--- src/rtl/hazard_intr_ctrl_pkg.sv ---
// -----------------------------------------------------------------------------
// hazard_intr_ctrl_pkg
// Shared constants and types for the pipeline hazard / interrupt controller:
//   - pc_sel encodings (sequential, branch, handler, epc)
//   - FSM state type (IDLE, PEND, HANDLER)
//   - bubble PC marker and default interrupt handler address
//   - saturating 16-bit increment used by the optional event counters
// -----------------------------------------------------------------------------
package hazard_intr_ctrl_pkg;

   localparam logic [1:0] PC_SEL_SEQ     = 2'd0;
   localparam logic [1:0] PC_SEL_BR      = 2'd1;
   localparam logic [1:0] PC_SEL_HANDLER = 2'd2;
   localparam logic [1:0] PC_SEL_EPC     = 2'd3;

   typedef enum logic [1:0] {
      ST_IDLE    = 2'd0,
      ST_PEND    = 2'd1,
      ST_HANDLER = 2'd2
   } state_t;

   // A pc of zero in ID/EX marks a bubble: there is no real instruction to
   // attach an EPC to, so an interrupt cannot be taken on it.
   localparam logic [31:0] BUBBLE_PC            = 32'h0000_0000;
   localparam logic [31:0] DEFAULT_HANDLER_ADDR = 32'h0000_0004;

   function automatic logic [15:0] sat_inc16(input logic [15:0] v);
      return (v == 16'hFFFF) ? v : v + 16'd1;
   endfunction

endpackage

--- src/rtl/hazard_intr_ctrl_sync.sv ---
// -----------------------------------------------------------------------------
// intr_sync
// N-flop synchronizer for an asynchronous level input.
//   clk   : clock
//   rst   : asynchronous active-high reset (clears all flops)
//   d     : asynchronous input
//   q     : synchronized output, STAGES edges after d
// STAGES below 2 is raised to 2; a single flop does not give enough
// metastability settling time.
// -----------------------------------------------------------------------------
module intr_sync #(
   parameter int STAGES = 2
) (
   input  logic clk,
   input  logic rst,
   input  logic d,
   output logic q
);

   localparam int N = (STAGES < 2) ? 2 : STAGES;

   logic [N-1:0] sync_reg;
   logic [N-1:0] sync_next;

   assign sync_next[0] = d;

   generate
      for (genvar gi = 1; gi < N; gi++) begin : g_shift
         assign sync_next[gi] = sync_reg[gi-1];
      end
   endgenerate

   always_ff @(posedge clk or posedge rst) begin
      if (rst) begin
         sync_reg <= '0;
      end else begin
         sync_reg <= sync_next;
      end
   end

   assign q = sync_reg[N-1];

endmodule

--- src/rtl/hazard_intr_ctrl.sv ---
// -----------------------------------------------------------------------------
// hazard_intr_ctrl
// Pipeline control unit: load-use stalls, EX-stage branch redirect, interrupt
// entry (EPC capture from ID/EX pc) and eret return.
//
// Ports:
//   clk, rst           clock, asynchronous active-high reset
//   id_rs, id_rt       ID source registers (bit5 set = c0 register)
//   id_uses_rt         ID instruction reads rt
//   id_eret            ID instruction is eret
//   ex_memread         EX instruction is a load
//   ex_wr_reg          EX destination register
//   ex_pc              ID/EX pc (0 = bubble)
//   ex_branch_taken    branch/jump resolved taken in EX
//   ex_branch_target   branch target
//   intr_req           asynchronous level interrupt request
//   stall_pc           hold PC
//   stall_if_id        hold IF/ID
//   cancel_if/id/ex    flush IF/ID, ID/EX, EX/MEM
//   pc_sel             0 seq, 1 branch, 2 handler, 3 epc
//   pc_redirect        redirect address (0 when pc_sel is 0)
//   intr_ack           one-cycle pulse when an interrupt is taken
//   epc_o, ie_o        saved exception PC and interrupt enable (registered)
//   state_o            FSM state (debug)
//   stall_cnt/flush_cnt  saturating event counters, present only when
//                        HAZARD_STALL_CNT_EN is defined
// -----------------------------------------------------------------------------
module hazard_intr_ctrl
   import hazard_intr_ctrl_pkg::*;
#(
   parameter logic [31:0] HANDLER_ADDR = DEFAULT_HANDLER_ADDR,
   parameter int          SYNC_STAGES  = 2
) (
   input  logic        clk,
   input  logic        rst,
   input  logic [5:0]  id_rs,
   input  logic [5:0]  id_rt,
   input  logic        id_uses_rt,
   input  logic        id_eret,
   input  logic        ex_memread,
   input  logic [5:0]  ex_wr_reg,
   input  logic [31:0] ex_pc,
   input  logic        ex_branch_taken,
   input  logic [31:0] ex_branch_target,
   input  logic        intr_req,
   output logic        stall_pc,
   output logic        stall_if_id,
   output logic        cancel_if,
   output logic        cancel_id,
   output logic        cancel_ex,
   output logic [1:0]  pc_sel,
   output logic [31:0] pc_redirect,
   output logic        intr_ack,
   output logic [31:0] epc_o,
   output logic        ie_o,
`ifdef HAZARD_STALL_CNT_EN
   output logic [15:0] stall_cnt,
   output logic [15:0] flush_cnt,
`endif
   output logic [1:0]  state_o
);

   state_t      state_reg;
   logic [31:0] epc_reg;
   logic        ie_reg;

   logic intr_s;
   logic lu;
   logic br;
   logic take;
   logic eret_go;

   intr_sync #(
      .STAGES(SYNC_STAGES)
   ) u_intr_sync (
      .clk (clk),
      .rst (rst),
      .d   (intr_req),
      .q   (intr_s)
   );

   // Register 0 is never a real dependency, so a load to it cannot stall.
   assign lu = ex_memread && (ex_wr_reg != 6'd0) &&
               ((ex_wr_reg == id_rs) || (id_uses_rt && (ex_wr_reg == id_rt)));
   assign br = ex_branch_taken;

   // An interrupt waits for a real instruction in EX that is not itself
   // being squashed by a branch, so the EPC is always a valid restart point.
   assign take = (state_reg == ST_PEND) && (ex_pc != BUBBLE_PC) && !br;

   // eret on a branch shadow is wrong-path; eret behind a load-use waits.
   assign eret_go = (state_reg == ST_HANDLER) && id_eret && !br && !lu;

   always_comb begin
      stall_pc    = 1'b0;
      stall_if_id = 1'b0;
      cancel_if   = 1'b0;
      cancel_id   = 1'b0;
      cancel_ex   = 1'b0;
      pc_sel      = PC_SEL_SEQ;
      pc_redirect = 32'h0;
      intr_ack    = 1'b0;
      if (!rst) begin
         if (take) begin
            cancel_if   = 1'b1;
            cancel_id   = 1'b1;
            cancel_ex   = 1'b1;
            pc_sel      = PC_SEL_HANDLER;
            pc_redirect = HANDLER_ADDR;
            intr_ack    = 1'b1;
         end else if (br) begin
            cancel_if   = 1'b1;
            cancel_id   = 1'b1;
            pc_sel      = PC_SEL_BR;
            pc_redirect = ex_branch_target;
         end else if (eret_go) begin
            cancel_if   = 1'b1;
            pc_sel      = PC_SEL_EPC;
            pc_redirect = epc_reg;
         end else if (lu) begin
            stall_pc    = 1'b1;
            stall_if_id = 1'b1;
            cancel_id   = 1'b1;
         end
      end
   end

   always_ff @(posedge clk or posedge rst) begin
      if (rst) begin
         state_reg <= ST_IDLE;
         epc_reg   <= 32'h0;
         ie_reg    <= 1'b1;
      end else begin
         case (state_reg)
            ST_IDLE: begin
               ie_reg <= 1'b1;
               if (intr_s) begin
                  state_reg <= ST_PEND;
               end
            end
            // Once pending, the interrupt is committed even if the request
            // line drops again.
            ST_PEND: begin
               if (take) begin
                  epc_reg   <= ex_pc;
                  ie_reg    <= 1'b0;
                  state_reg <= ST_HANDLER;
               end
            end
            ST_HANDLER: begin
               if (eret_go) begin
                  ie_reg    <= 1'b1;
                  state_reg <= ST_IDLE;
               end
            end
            default: begin
               state_reg <= ST_IDLE;
            end
         endcase
      end
   end

   assign epc_o   = epc_reg;
   assign ie_o    = ie_reg;
   assign state_o = state_reg;

`ifdef HAZARD_STALL_CNT_EN
   logic [15:0] stall_cnt_reg;
   logic [15:0] flush_cnt_reg;

   // stall_pc is asserted exactly in the cycles where a load-use is acted on.
   always_ff @(posedge clk or posedge rst) begin
      if (rst) begin
         stall_cnt_reg <= 16'h0;
         flush_cnt_reg <= 16'h0;
      end else begin
         if (stall_pc) begin
            stall_cnt_reg <= sat_inc16(stall_cnt_reg);
         end
         if (pc_sel != PC_SEL_SEQ) begin
            flush_cnt_reg <= sat_inc16(flush_cnt_reg);
         end
      end
   end

   assign stall_cnt = stall_cnt_reg;
   assign flush_cnt = flush_cnt_reg;
`endif

endmodule
--- config.mk ---
export PLATFORM = asap7
export DESIGN_NAME = hazard_intr_ctrl
export DESIGN_NICKNAME = d
export VERILOG_FILES = /design/src/rtl/hazard_intr_ctrl_pkg.sv /design/src/rtl/hazard_intr_ctrl_sync.sv /design/src/rtl/hazard_intr_ctrl.sv
export SDC_FILE = /design/constraint.sdc
export NUM_CORES = 1
export LEC_CHECK = 0
export ABC_AREA = 1
export BUFFER_PORTS_ARGS = -buffer_cell BUFx4_ASAP7_75t_R
export CAP_MARGIN = 30
export CELL_PAD_IN_SITES_DETAIL_PLACEMENT = 2
export CELL_PAD_IN_SITES_GLOBAL_PLACEMENT = 2
export CORE_MARGIN = 2
export CORE_UTILIZATION = 29
export CORNER = WC
export CTS_CLUSTER_SIZE = 20
export DETAILED_ROUTE_END_ITERATION = 8
export GPL_TIMING_DRIVEN = 0
export PLACE_DENSITY_LB_ADDON = 0.1
export SLEW_MARGIN = 0
export SYNTH_ARGS = -nofsm -noshare
export SYNTH_HDL_FRONTEND = slang
export SYNTH_SLANG_ARGS = --single-unit
--- constraint.sdc ---
# times in ps, capacitances in fF
create_clock -name clk -period 1150 [get_ports clk]
set_clock_uncertainty 15 [all_clocks]
set_input_delay 172.5 -clock clk [delete_from_list [all_inputs] [get_ports clk]]
set_output_delay 172.5 -clock clk [all_outputs]
set_load 0.5 [all_outputs]
==> summary.txt, run 1 <==
Setup path
  • WS Path Type: input port to output port
  • Family with the most delay on the worst path: buffers and inverters
  • Worst endpoint data arrival time: 544 ps
  • CP peak stage delay: 64 ps
  • CP bufs+invs: 4
  • Max FO, Critical Path: 10
  • CP startpoint kind: input port
  • Cells along the critical path: BUFx4 -> NOR2x1 -> NAND2x1 -> NOR2x1 -> NAND2x1 -> OAI21x1 -> NOR2x2 -> BUFx2 -> AND2x2 -> BUFx2 -> BUFx4
  • CP Data Required Time: 963 ps
  • Slowest cell on crit path: BUFx2
  • Crit. End Element: output port

Clock tree
  • Clock insertion delay at the later pin of the skew report: 80 ps
  • Cts repair resizes: 0
  • Maximum clock path buffer count: 2
  • CTS sink cnt: 37
  • CTS Hold Buffers Added: 0
  • Post-CTS setup buffers: 0
  • Cts bufs inserted: 5
  • CTS H-tree depth: 2
  • CTS tree: done
  • CTS Root Cell: BUFx4
  • Clk pin slew, worst setup/hold paths: 33 ps

Timing
  • Unrepaired setup endpoints after global routing: false
  • Max_slew headroom: 0.7019
  • Final Hold Viols: 0
  • Peak Freq: 1368 MHz
  • Slew Viols, Final: 0
  • Setup Total Neg Slack: 0 ps
  • Setup Viol. Count Final: 0
  • Tcrit/Tclk final: 0.6358
  • Worst slew pin tran: 95.39 ps
  • Crit path time final: 731.2 ps

Synth
  • Top cell type's share of synthesized area: 0.3463
  • Post-Syn Area: 40.50 um^2
  • Avg Cell Area, Syn: 0.1202 um^2
  • Area leader, netlist: DFFASRHQNx1
  • Count of cell types in the netlist: 24
  • Async SR Flop Fraction: 1.000
  • Top-count cell post-synth: INVx1
  • Synth area leaders: DFFASRHQNx1, OAI21x1, NAND2x1, INVx1, OR3x1
  • Top post-synthesis cells by count: INVx1, OAI21x1, NAND2x1
  • Yosys Warn Count: 1
  • Synthesized instance count: 337
  • #FFs+latches synth: 37
  • Register area share after synthesis: 0.3463
  • Main synth FF type: DFFASRHQNx1

Global route
  • Largest net degree at the start of global routing: 42
  • Gr ovfl total: 0
  • Global-route usage over all layers: 0.06824
  • First-pass GRT wire length: 2116 um
  • Vias in the first global route: 3761

Layout
  • Area taken by flip-flops and latches: 14.03 um^2
  • Share of cells above drive strength 1: 0.3842
  • Cell Count, Final, Fillers Out: 630
  • Multi-input logic area: 21.45 um^2
  • Area Growth Syn to Fin: 53.85%
  • Filler Cell Count: 958
  • Number of antenna diodes: 0
  • Largest register FFs: 32
  • Final nets: 633

Place
  • Final HPWL from detailed placement: 1197 um
  • Port-buffer cells: 162
  • RePlAce Congestion: 0.5414
  • Placed Cells: 621

Route
  • Number of DRC markers in iteration 0: 62
  • Antenna-violating nets left: 0
  • DR vias/cell: 5.717
  • WL M3: 597 um
  • M2 Wirelength: 497 um
  • Vias: 3602
  • Routed WL: 1384 um
  • M4 WL: 155 um
  • Drt first pass iters: 4
  • Residual DRC: 0
  • Drt wl/cell: 2.197 um

Pwr
  • Comb power frac: 0.491
  • Reg power frac: 0.399
  • Peak VDD IR: 0.0006390 V
  • Switching power share of the total: 0.3644
  • Pleak: 768.8 nW
  • Internal power: 105.8 uW
  • Clock share of power: 0.111
  • Pwr/cell area: 2692 nW/um^2
  • Net Sw Power: 61.13 uW

Floorplanning
  • Row Count: 43
  • Starting density of the core: 0.2977
  • Die height: 15.82 um
  • Die area: 250.2 um^2
  • Chip width: 15.82 um
  • Core area: 136.0 um^2
  • IO Pins: 164

Job
  • Max Cap Viol: 0

Min path
  • HP Class: register to register

Run status
  • Run status: complete, no violations
-- stage by stage --
step / util / hold slack (ps) / total power, mW / worst slack (ps) / cell area (um^2)
2_1_floorplan: - / 52.23 / 0.1060 / 517.2 / 42.08
3_3_place_gp: 0.4493 / 52.88 / 0.1505 / 397.5 / 61.12
3_5_place_dp: 0.4493 / 54.15 / 0.1520 / 398.4 / 61.12
4_1_cts: 0.4548 / 54.10 / 0.1705 / 397.3 / 61.88
5_1_grt: 0.4580 / 55.43 / 0.1768 / 402.2 / 62.31
6_report: 0.4580 / 53.23 / 0.1677 / 418.8 / 62.31
-- area by class of cell --
class	instances	share of cell area
Multi-Input combinational cell	205	0.3442
Timing Repair Buffer	164	0.2723
Sequential cell	37	0.2251
Inverter	75	0.05335
Tap cell	86	0.04024
Buffer	19	0.02667
Tie cell	37	0.02597
Clock buffer	7	0.01217
-- per-layer routing --
layer  vias up  share of wire  global-route usage
M3         216           0.43              0.1253
M5           2          0.097             0.03755
M6           0              0                   0
M4          95           0.11             0.03745
M1        1402              -                   -
M2        1887           0.36              0.1372
M7           -              0                   0
-- worst reg2reg max path: cells and delay by family, from the launching register on --
| kind | cells | stage delay, ps |
|---|---|---|
| and+or+nand+nor | 2 | 64 |
| AOI/OAI and AO/OA | 2 | 52 |
| buffers and inverters | 3 | 140 |
| DFF | 1 | 117 |
-- final timing paths --
check / startpoint / slack [ps] / depth (start not counted) / end
max in group asynchronous: rst / 886 / 3 / ie_o
worst max-delay path: ex_pc[4] / 419 / 11 / intr_ack
worst max register to register: state_o[1] / 729 / 7 / epc_o[18]
worst min register to register: u_intr_sync.sync_reg[0] / 53 / 1 / u_intr_sync.sync_reg[1]
worst min-delay path: u_intr_sync.sync_reg[0] / 53 / 1 / u_intr_sync.sync_reg[1]
min in group asynchronous: rst / 120 / 2 / epc_o[1]
-- logic make-up after synthesis --
kind of cell	share of synthesized area
flops	0.3463
compound gates	0.2189
buf+inv	0.1231
simple gates	0.2628
other cells	0.001080
xor+xnor	0.04788
-- power groups by stage --
stage          Combinational [mW]  Clock [mW]  Sequential (mW)
3_5_place_dp               0.0839           0           0.0680
6_report                   0.0823      0.0186           0.0668
4_1_cts                    0.0840      0.0191           0.0673
5_1_grt                    0.0883      0.0200           0.0685
3_3_place_gp               0.0828           0           0.0676
2_1_floorplan              0.0406           0           0.0653
-- cells in the final DEF, fill, tap and decap left out, types with 2 or more instances in the layout --
cell type / count
AND2x2: 3
AND3x1: 2
AO21x1: 2
AOI21x1: 5
BUFx2: 15
BUFx4: 167
BUFx6f: 3
DFFASRHQNx1: 37
INVx1: 72
INVx2: 3
NAND2x1: 49
NOR2x1: 28
OAI21x1: 68
OR3x1: 31
TIEHIx1: 37
XNOR2x2: 9
XOR2x2: 2
Power figures use the tool's default switching activity.
==> run 2: changes to the inputs <==
--- a/config.mk
+++ b/config.mk
@@ -11,7 +11,7 @@
 export CELL_PAD_IN_SITES_DETAIL_PLACEMENT = 2
 export CELL_PAD_IN_SITES_GLOBAL_PLACEMENT = 2
 export CORE_MARGIN = 2
-export CORE_UTILIZATION = 29
+export CORE_UTILIZATION = 27
 export CORNER = WC
 export CTS_CLUSTER_SIZE = 20
 export DETAILED_ROUTE_END_ITERATION = 8
==> constraint.sdc (replaced) <==
# times in ps, capacitances in fF
create_clock -name clk -period 696 [get_ports clk]
set_clock_uncertainty 15 [all_clocks]
set_input_delay 104.4 -clock clk [delete_from_list [all_inputs] [get_ports clk]]
set_output_delay 104.4 -clock clk [all_outputs]
set_load 0.5 [all_outputs]
==> run 2 against run 1 <==
Die area is 5.5% higher. Critical path type is now register to output port. Sequential power is 66% higher. Hold slack worse by 35 ps. Flip-flop and latch count stayed put.
==> summary.txt, run 2 (synthesis gave the netlist of run 1 again) <==
Floorplanning
  • Die height: 16.25 um
  • Core area: 144.3 um^2
  • IO Pins: 164
  • Starting density of the core: 0.2806
  • Chip width: 16.25 um
  • Die area: 264.0 um^2
  • Row Count: 44

Place
  • Pre-CTS WS: 77.48 ps
  • Port-buffer cells: 162
  • RePlAce Congestion: 0.5477
  • Placed cell areas: 61.18 um^2
  • Final HPWL from detailed placement: 1202 um
  • Placed Cells: 623

Setup path
  • Slowest cell on crit path: DFFASRHQNx1
  • Crit. End Element: output port
  • CP peak stage delay: 117 ps
  • CP bufs+invs: 4
  • Family with the most delay on the worst path: buffers and inverters
  • Most common cell on crit path: BUFx2
  • Reg2reg start: state_o[1]
  • CP Data Required Time: 577 ps
  • Cells along the critical path: INVx2 -> NOR2x1 -> OAI21x1 -> NOR2x2 -> BUFx2 -> AND2x2 -> BUFx2 -> BUFx4
  • Worst endpoint data arrival time: 498 ps
  • WS Path Type: register to output port
  • Max FO, Critical Path: 10
  • CP startpoint kind: register
  • Worst Setup SP: state_o[1]

Global route
  • Global-route usage over all layers: 0.06405
  • Largest net degree at the start of global routing: 42
  • Gr ovfl total: 0
  • Vias in the first global route: 3704
  • First-pass GRT wire length: 2102 um

Route
  • Drt first pass iters: 4
  • Vias: 3555
  • Routed WL: 1397 um
  • Number of DRC markers in iteration 0: 73
  • Antenna-violating nets left: 0
  • Residual DRC: 0
  • DR vias/cell: 5.616
  • Drt wl/cell: 2.207 um

Timing
  • Peak Freq: 1620 MHz
  • Setup Viol. Count Final: 0
  • Max_slew headroom: 0.6933
  • Crit path time final: 617.2 ps
  • Final worst slack: 78.84 ps
  • Tcrit/Tclk final: 0.8867
  • Final Hold Viols: 0
  • Setup Total Neg Slack: 0 ps
  • Slew Viols, Final: 0
  • Worst slew pin tran: 98.15 ps
  • Unrepaired setup endpoints after global routing: false

Pwr
  • Peak VDD IR: 0.0009199 V
  • Net Sw Power: 101.9 uW
  • Clock share of power: 0.136
  • Pwr/cell area: 4545 nW/um^2
  • Comb power frac: 0.475
  • Internal power: 182.2 uW
  • Reg power frac: 0.388
  • Pleak: 775.4 nW
  • Switching power share of the total: 0.3578

Layout
  • Commonest non-fill, non-tap cell in the layout: BUFx4
  • Cell Count, Final, Fillers Out: 633
  • Design area: 62.68 um^2
  • Final nets: 633
  • Share of cells above drive strength 1: 0.3853
  • Largest register FFs: 32
  • Area Growth Syn to Fin: 54.75%
  • Number of antenna diodes: 0
  • Most frequent cells in the layout: BUFx4, INVx1, OAI21x1

Run status
  • Run status: complete, no violations

Clock tree
  • Clock insertion delay at the later pin of the skew report: 79 ps
  • Cts bufs inserted: 5
  • Post-CTS setup buffers: 0
  • CTS H-tree depth: 2
  • CTS Root Cell: BUFx4
  • Maximum clock path buffer count: 2
  • Cts repair resizes: 0
  • CTS tree: done
  • CTS sink cnt: 37
  • CTS Hold Buffers Added: 0
  • Clk pin slew, worst setup/hold paths: 33 ps

Job
  • Max Cap Viol: 0

Min path
  • Hold_sp: intr_req
  • HP Class: input port to register
## run 2: cell types whose count changed in the layout (fill, tap and decap cells not counted)
cell / before / now
BUFx10: 1 / 2
BUFx8: 1 / 2
BUFx2: 15 / 14
## run 2: area by class of cell
| type | count | area (um^2) |
|---|---|---|
| plain buffers | 19 | 1.662 |
| clock buffers | 8 | 1.064 |
| fillers | 1004 | 81.66 |
| inverters | 75 | 3.324 |
| multi-input cells | 205 | 21.45 |
| flip-flops and latches | 37 | 14.03 |
| well taps | 88 | 2.566 |
| tie cells | 37 | 1.618 |
| repair buffers | 164 | 16.97 |
## run 2: power groups by stage
stage | Combinational, mW | Sequential (mW) | Clock, mW
after floorplan | 0.0669 | 0.108 | 0
after global placement | 0.137 | 0.112 | 0
after detailed placement | 0.138 | 0.113 | 0
after CTS | 0.139 | 0.111 | 0.0399
after global routing | 0.145 | 0.113 | 0.0415
final | 0.135 | 0.111 | 0.0388
## run 2: metrics by stage
stage | hold WS (ps) | utilization | power (mW)
final | 18.12 | 0.4342 | 0.2849
after global routing | 12.86 | 0.4342 | 0.3001
after CTS | 15.82 | 0.4312 | 0.2899
after detailed placement | 53.56 | 0.4238 | 0.2511
after global placement | 52.75 | 0.4238 | 0.2484
after floorplan | 52.23 | - | 0.1748
## run 2: path summary, 6_finish.rpt
check | slack, ps | end | depth (start not counted)
max in group asynchronous | 493 | ie_o | 3
setup / recovery | 79 | intr_ack | 8
min in group asynchronous | 51 | epc_o[21] | 2
hold / removal | 18 | u_intr_sync.sync_reg[0] | 1
setup reg to reg | 280 | epc_o[18] | 7
hold reg to reg | 53 | u_intr_sync.sync_reg[1] | 1
## run 2: per-layer routing
| metal | wire, um | vias to the layer above | GRT usage | part of all wire |
|---|---|---|---|---|
| M7 | 0 | - | 0 | 0 |
| M6 | 0 | 0 | 0 | 0 |
| M5 | 159 | 0 | 0.04122 | 0.11 |
| M4 | 145 | 112 | 0.03652 | 0.10 |
| M3 | 588 | 204 | 0.1179 | 0.42 |
| M2 | 504 | 1836 | 0.1209 | 0.36 |
| M1 | - | 1403 | - | - |
==> run 3: changes to the inputs <==
--- a/config.mk
+++ b/config.mk
@@ -10,7 +10,7 @@
 export CAP_MARGIN = 30
 export CELL_PAD_IN_SITES_DETAIL_PLACEMENT = 2
 export CELL_PAD_IN_SITES_GLOBAL_PLACEMENT = 2
-export CORE_MARGIN = 2
+export CORE_MARGIN = 0.5
 export CORE_UTILIZATION = 27
 export CORNER = WC
 export CTS_CLUSTER_SIZE = 20
==> run 3 against run 2 <==
Flip-flop and latch count stayed put. Hold slack worse by 2.3 ps. Power fell by 2.7%. Via count increased by 0.79%. Maximum frequency down 0.22%. Count of clock-buffer cells in the layout fell by 2. Final cell count up 0.32%. Register-to-register slack improved by 2 ps. Sequential power about the same. Die area down 34%. Sequential share of layout area rose by 0.057 points. Largest cell class unchanged.
==> summary.txt, run 3 (synthesis gave the netlist of run 1 again) <==
Run status
  • Run status: complete, no violations

Setup path
  • CP peak stage delay: 117 ps
  • Worst R2R End: epc_o[31]
  • Crit. End Element: output port
  • CP bufs+invs: 4
  • Most common cell on crit path: BUFx2
  • Crit path depth: 8
  • Slowest cell on crit path: DFFASRHQNx1
  • Reg2reg start: state_o[1]
  • CP startpoint kind: register
  • Setup crit end: intr_ack
  • Worst Setup SP: state_o[1]
  • Worst R2R Setup Slack: 281 ps
  • CP Data Required Time: 577 ps
  • WS Path Type: register to output port
  • Family with the most delay on the worst path: buffers and inverters
  • Cells along the critical path: INVx2 -> NOR2x1 -> OAI21x1 -> NOR2x2 -> BUFx2 -> AND2x2 -> BUFx2 -> BUFx4
  • Worst reg2reg path depth: 7
  • Worst endpoint data arrival time: 499 ps
  • Max FO, Critical Path: 10

Timing
  • Hold WS: 15.86 ps
  • Unrepaired setup endpoints after global routing: false
  • Tcrit/Tclk final: 0.8887
  • Peak Freq: 1617 MHz
  • Final worst slack: 77.45 ps
  • Setup Viol. Count Final: 0
  • Worst slew pin tran: 95.73 ps
  • Max_slew headroom: 0.7008
  • Crit path time final: 618.5 ps
  • Final Hold Viols: 0
  • Slew Viols, Final: 0
  • Setup Total Neg Slack: 0 ps

Clock tree
  • CTS Root Cell: BUFx4
  • CTS sink cnt: 37
  • Clk pin slew, worst setup/hold paths: 35 ps
  • CTS H-tree depth: 2
  • CTS tree: done
  • Cts bufs inserted: 5
  • Maximum clock path buffer count: 2
  • Clock insertion delay at the later pin of the skew report: 81 ps
  • CTS Hold Buffers Added: 0
  • Post-CTS setup buffers: 0
  • Cts repair resizes: 0

Job
  • Max Cap Viol: 0

Layout
  • Multi-input logic area: 21.45 um^2
  • Area Growth Syn to Fin: 54.36%
  • Commonest non-fill, non-tap cell in the layout: BUFx4
  • Share of cells above drive strength 1: 0.3853
  • Design area: 62.52 um^2
  • Cell Count, Final, Fillers Out: 635
  • Largest register FFs: 32
  • Number of antenna diodes: 0
  • Filler Cell Count: 1025
  • Most frequent cells in the layout: BUFx4, INVx1, OAI21x1
  • Final nets: 633
  • Final core occ: 0.4216
  • Area taken by flip-flops and latches: 14.03 um^2

Pwr
  • Peak VDD IR: 0.001001 V
  • PnR Total Power: 277.2 uW
  • Pwr/cell area: 4433 nW/um^2
  • Pleak: 770.3 nW

Route
  • Vias: 3583
  • DR vias/cell: 5.643
  • Routed WL: 1168 um
  • Drt first pass iters: 2
  • Number of DRC markers in iteration 0: 21
  • Drt wl/cell: 1.839 um
  • Residual DRC: 0
  • Antenna-violating nets left: 0

Global route
  • Global-route usage over all layers: 0.08314
  • Vias in the first global route: 3875
  • First-pass GRT wire length: 1853 um
  • Gr ovfl total: 0
  • Largest net degree at the start of global routing: 42

Floorplanning
  • Die area: 175.5 um^2
  • Core area: 148.3 um^2
  • Row Count: 45
  • Chip width: 13.25 um
  • Starting density of the core: 0.2732
  • Die height: 13.25 um
  • IO Pins: 164

Place
  • Port-buffer cells: 162
  • RePlAce Congestion: 0.5287
  • Pre-CTS WS: 78.44 ps
  • Final HPWL from detailed placement: 958.3 um
  • Placed cell areas: 61.24 um^2
  • Placed Cells: 625

Min path
  • HP Class: input port to register
-- run 3: how the worst min path moves through the flow --
| stage | from | to | slack [ps] | depth (start not counted) |
|---|---|---|---|---|
| after detailed placement | u_intr_sync.sync_reg[0] | u_intr_sync.sync_reg[1] | 53 | 1 |
| final | intr_req | u_intr_sync.sync_reg[0] | 16 | 1 |
| after floorplan | u_intr_sync.sync_reg[0] | u_intr_sync.sync_reg[1] | 52 | 1 |
| after global routing | intr_req | u_intr_sync.sync_reg[0] | 12 | 1 |
| after global placement | u_intr_sync.sync_reg[0] | u_intr_sync.sync_reg[1] | 52 | 1 |
| after CTS | intr_req | u_intr_sync.sync_reg[0] | 16 | 1 |
-- run 3: cell type report --
cell class              instances  area share
clock buffers                   6     0.01096
plain buffers                  19     0.02659
tie cells                      37     0.02589
clock inverters                 2    0.002565
inverters                      75     0.05317
flip-flops and latches         37      0.2243
well taps                      90     0.04198
repair buffers                164      0.2715
multi-input cells             205      0.3431
-- run 3: where the power goes --
| group | switching [mW] | leakage (nW) | internal (mW) |
|---|---|---|---|
| Combinational | 0.0558 | 669 | 0.0775 |
| Sequential | 0.0280 | 87.2 | 0.0822 |
| Clock | 0.0179 | 14.0 | 0.0150 |
| Total | 0.102 | 770 | 0.175 |
-- run 3: per-layer routing --
metal	GRT usage	routed length, um	up-vias
M7	0	0	-
M6	0	0	0
M5	0.03200	78	0
M4	0.03180	92	105
M3	0.1687	562	220
M2	0.1730	435	1855
M1	-	-	1403
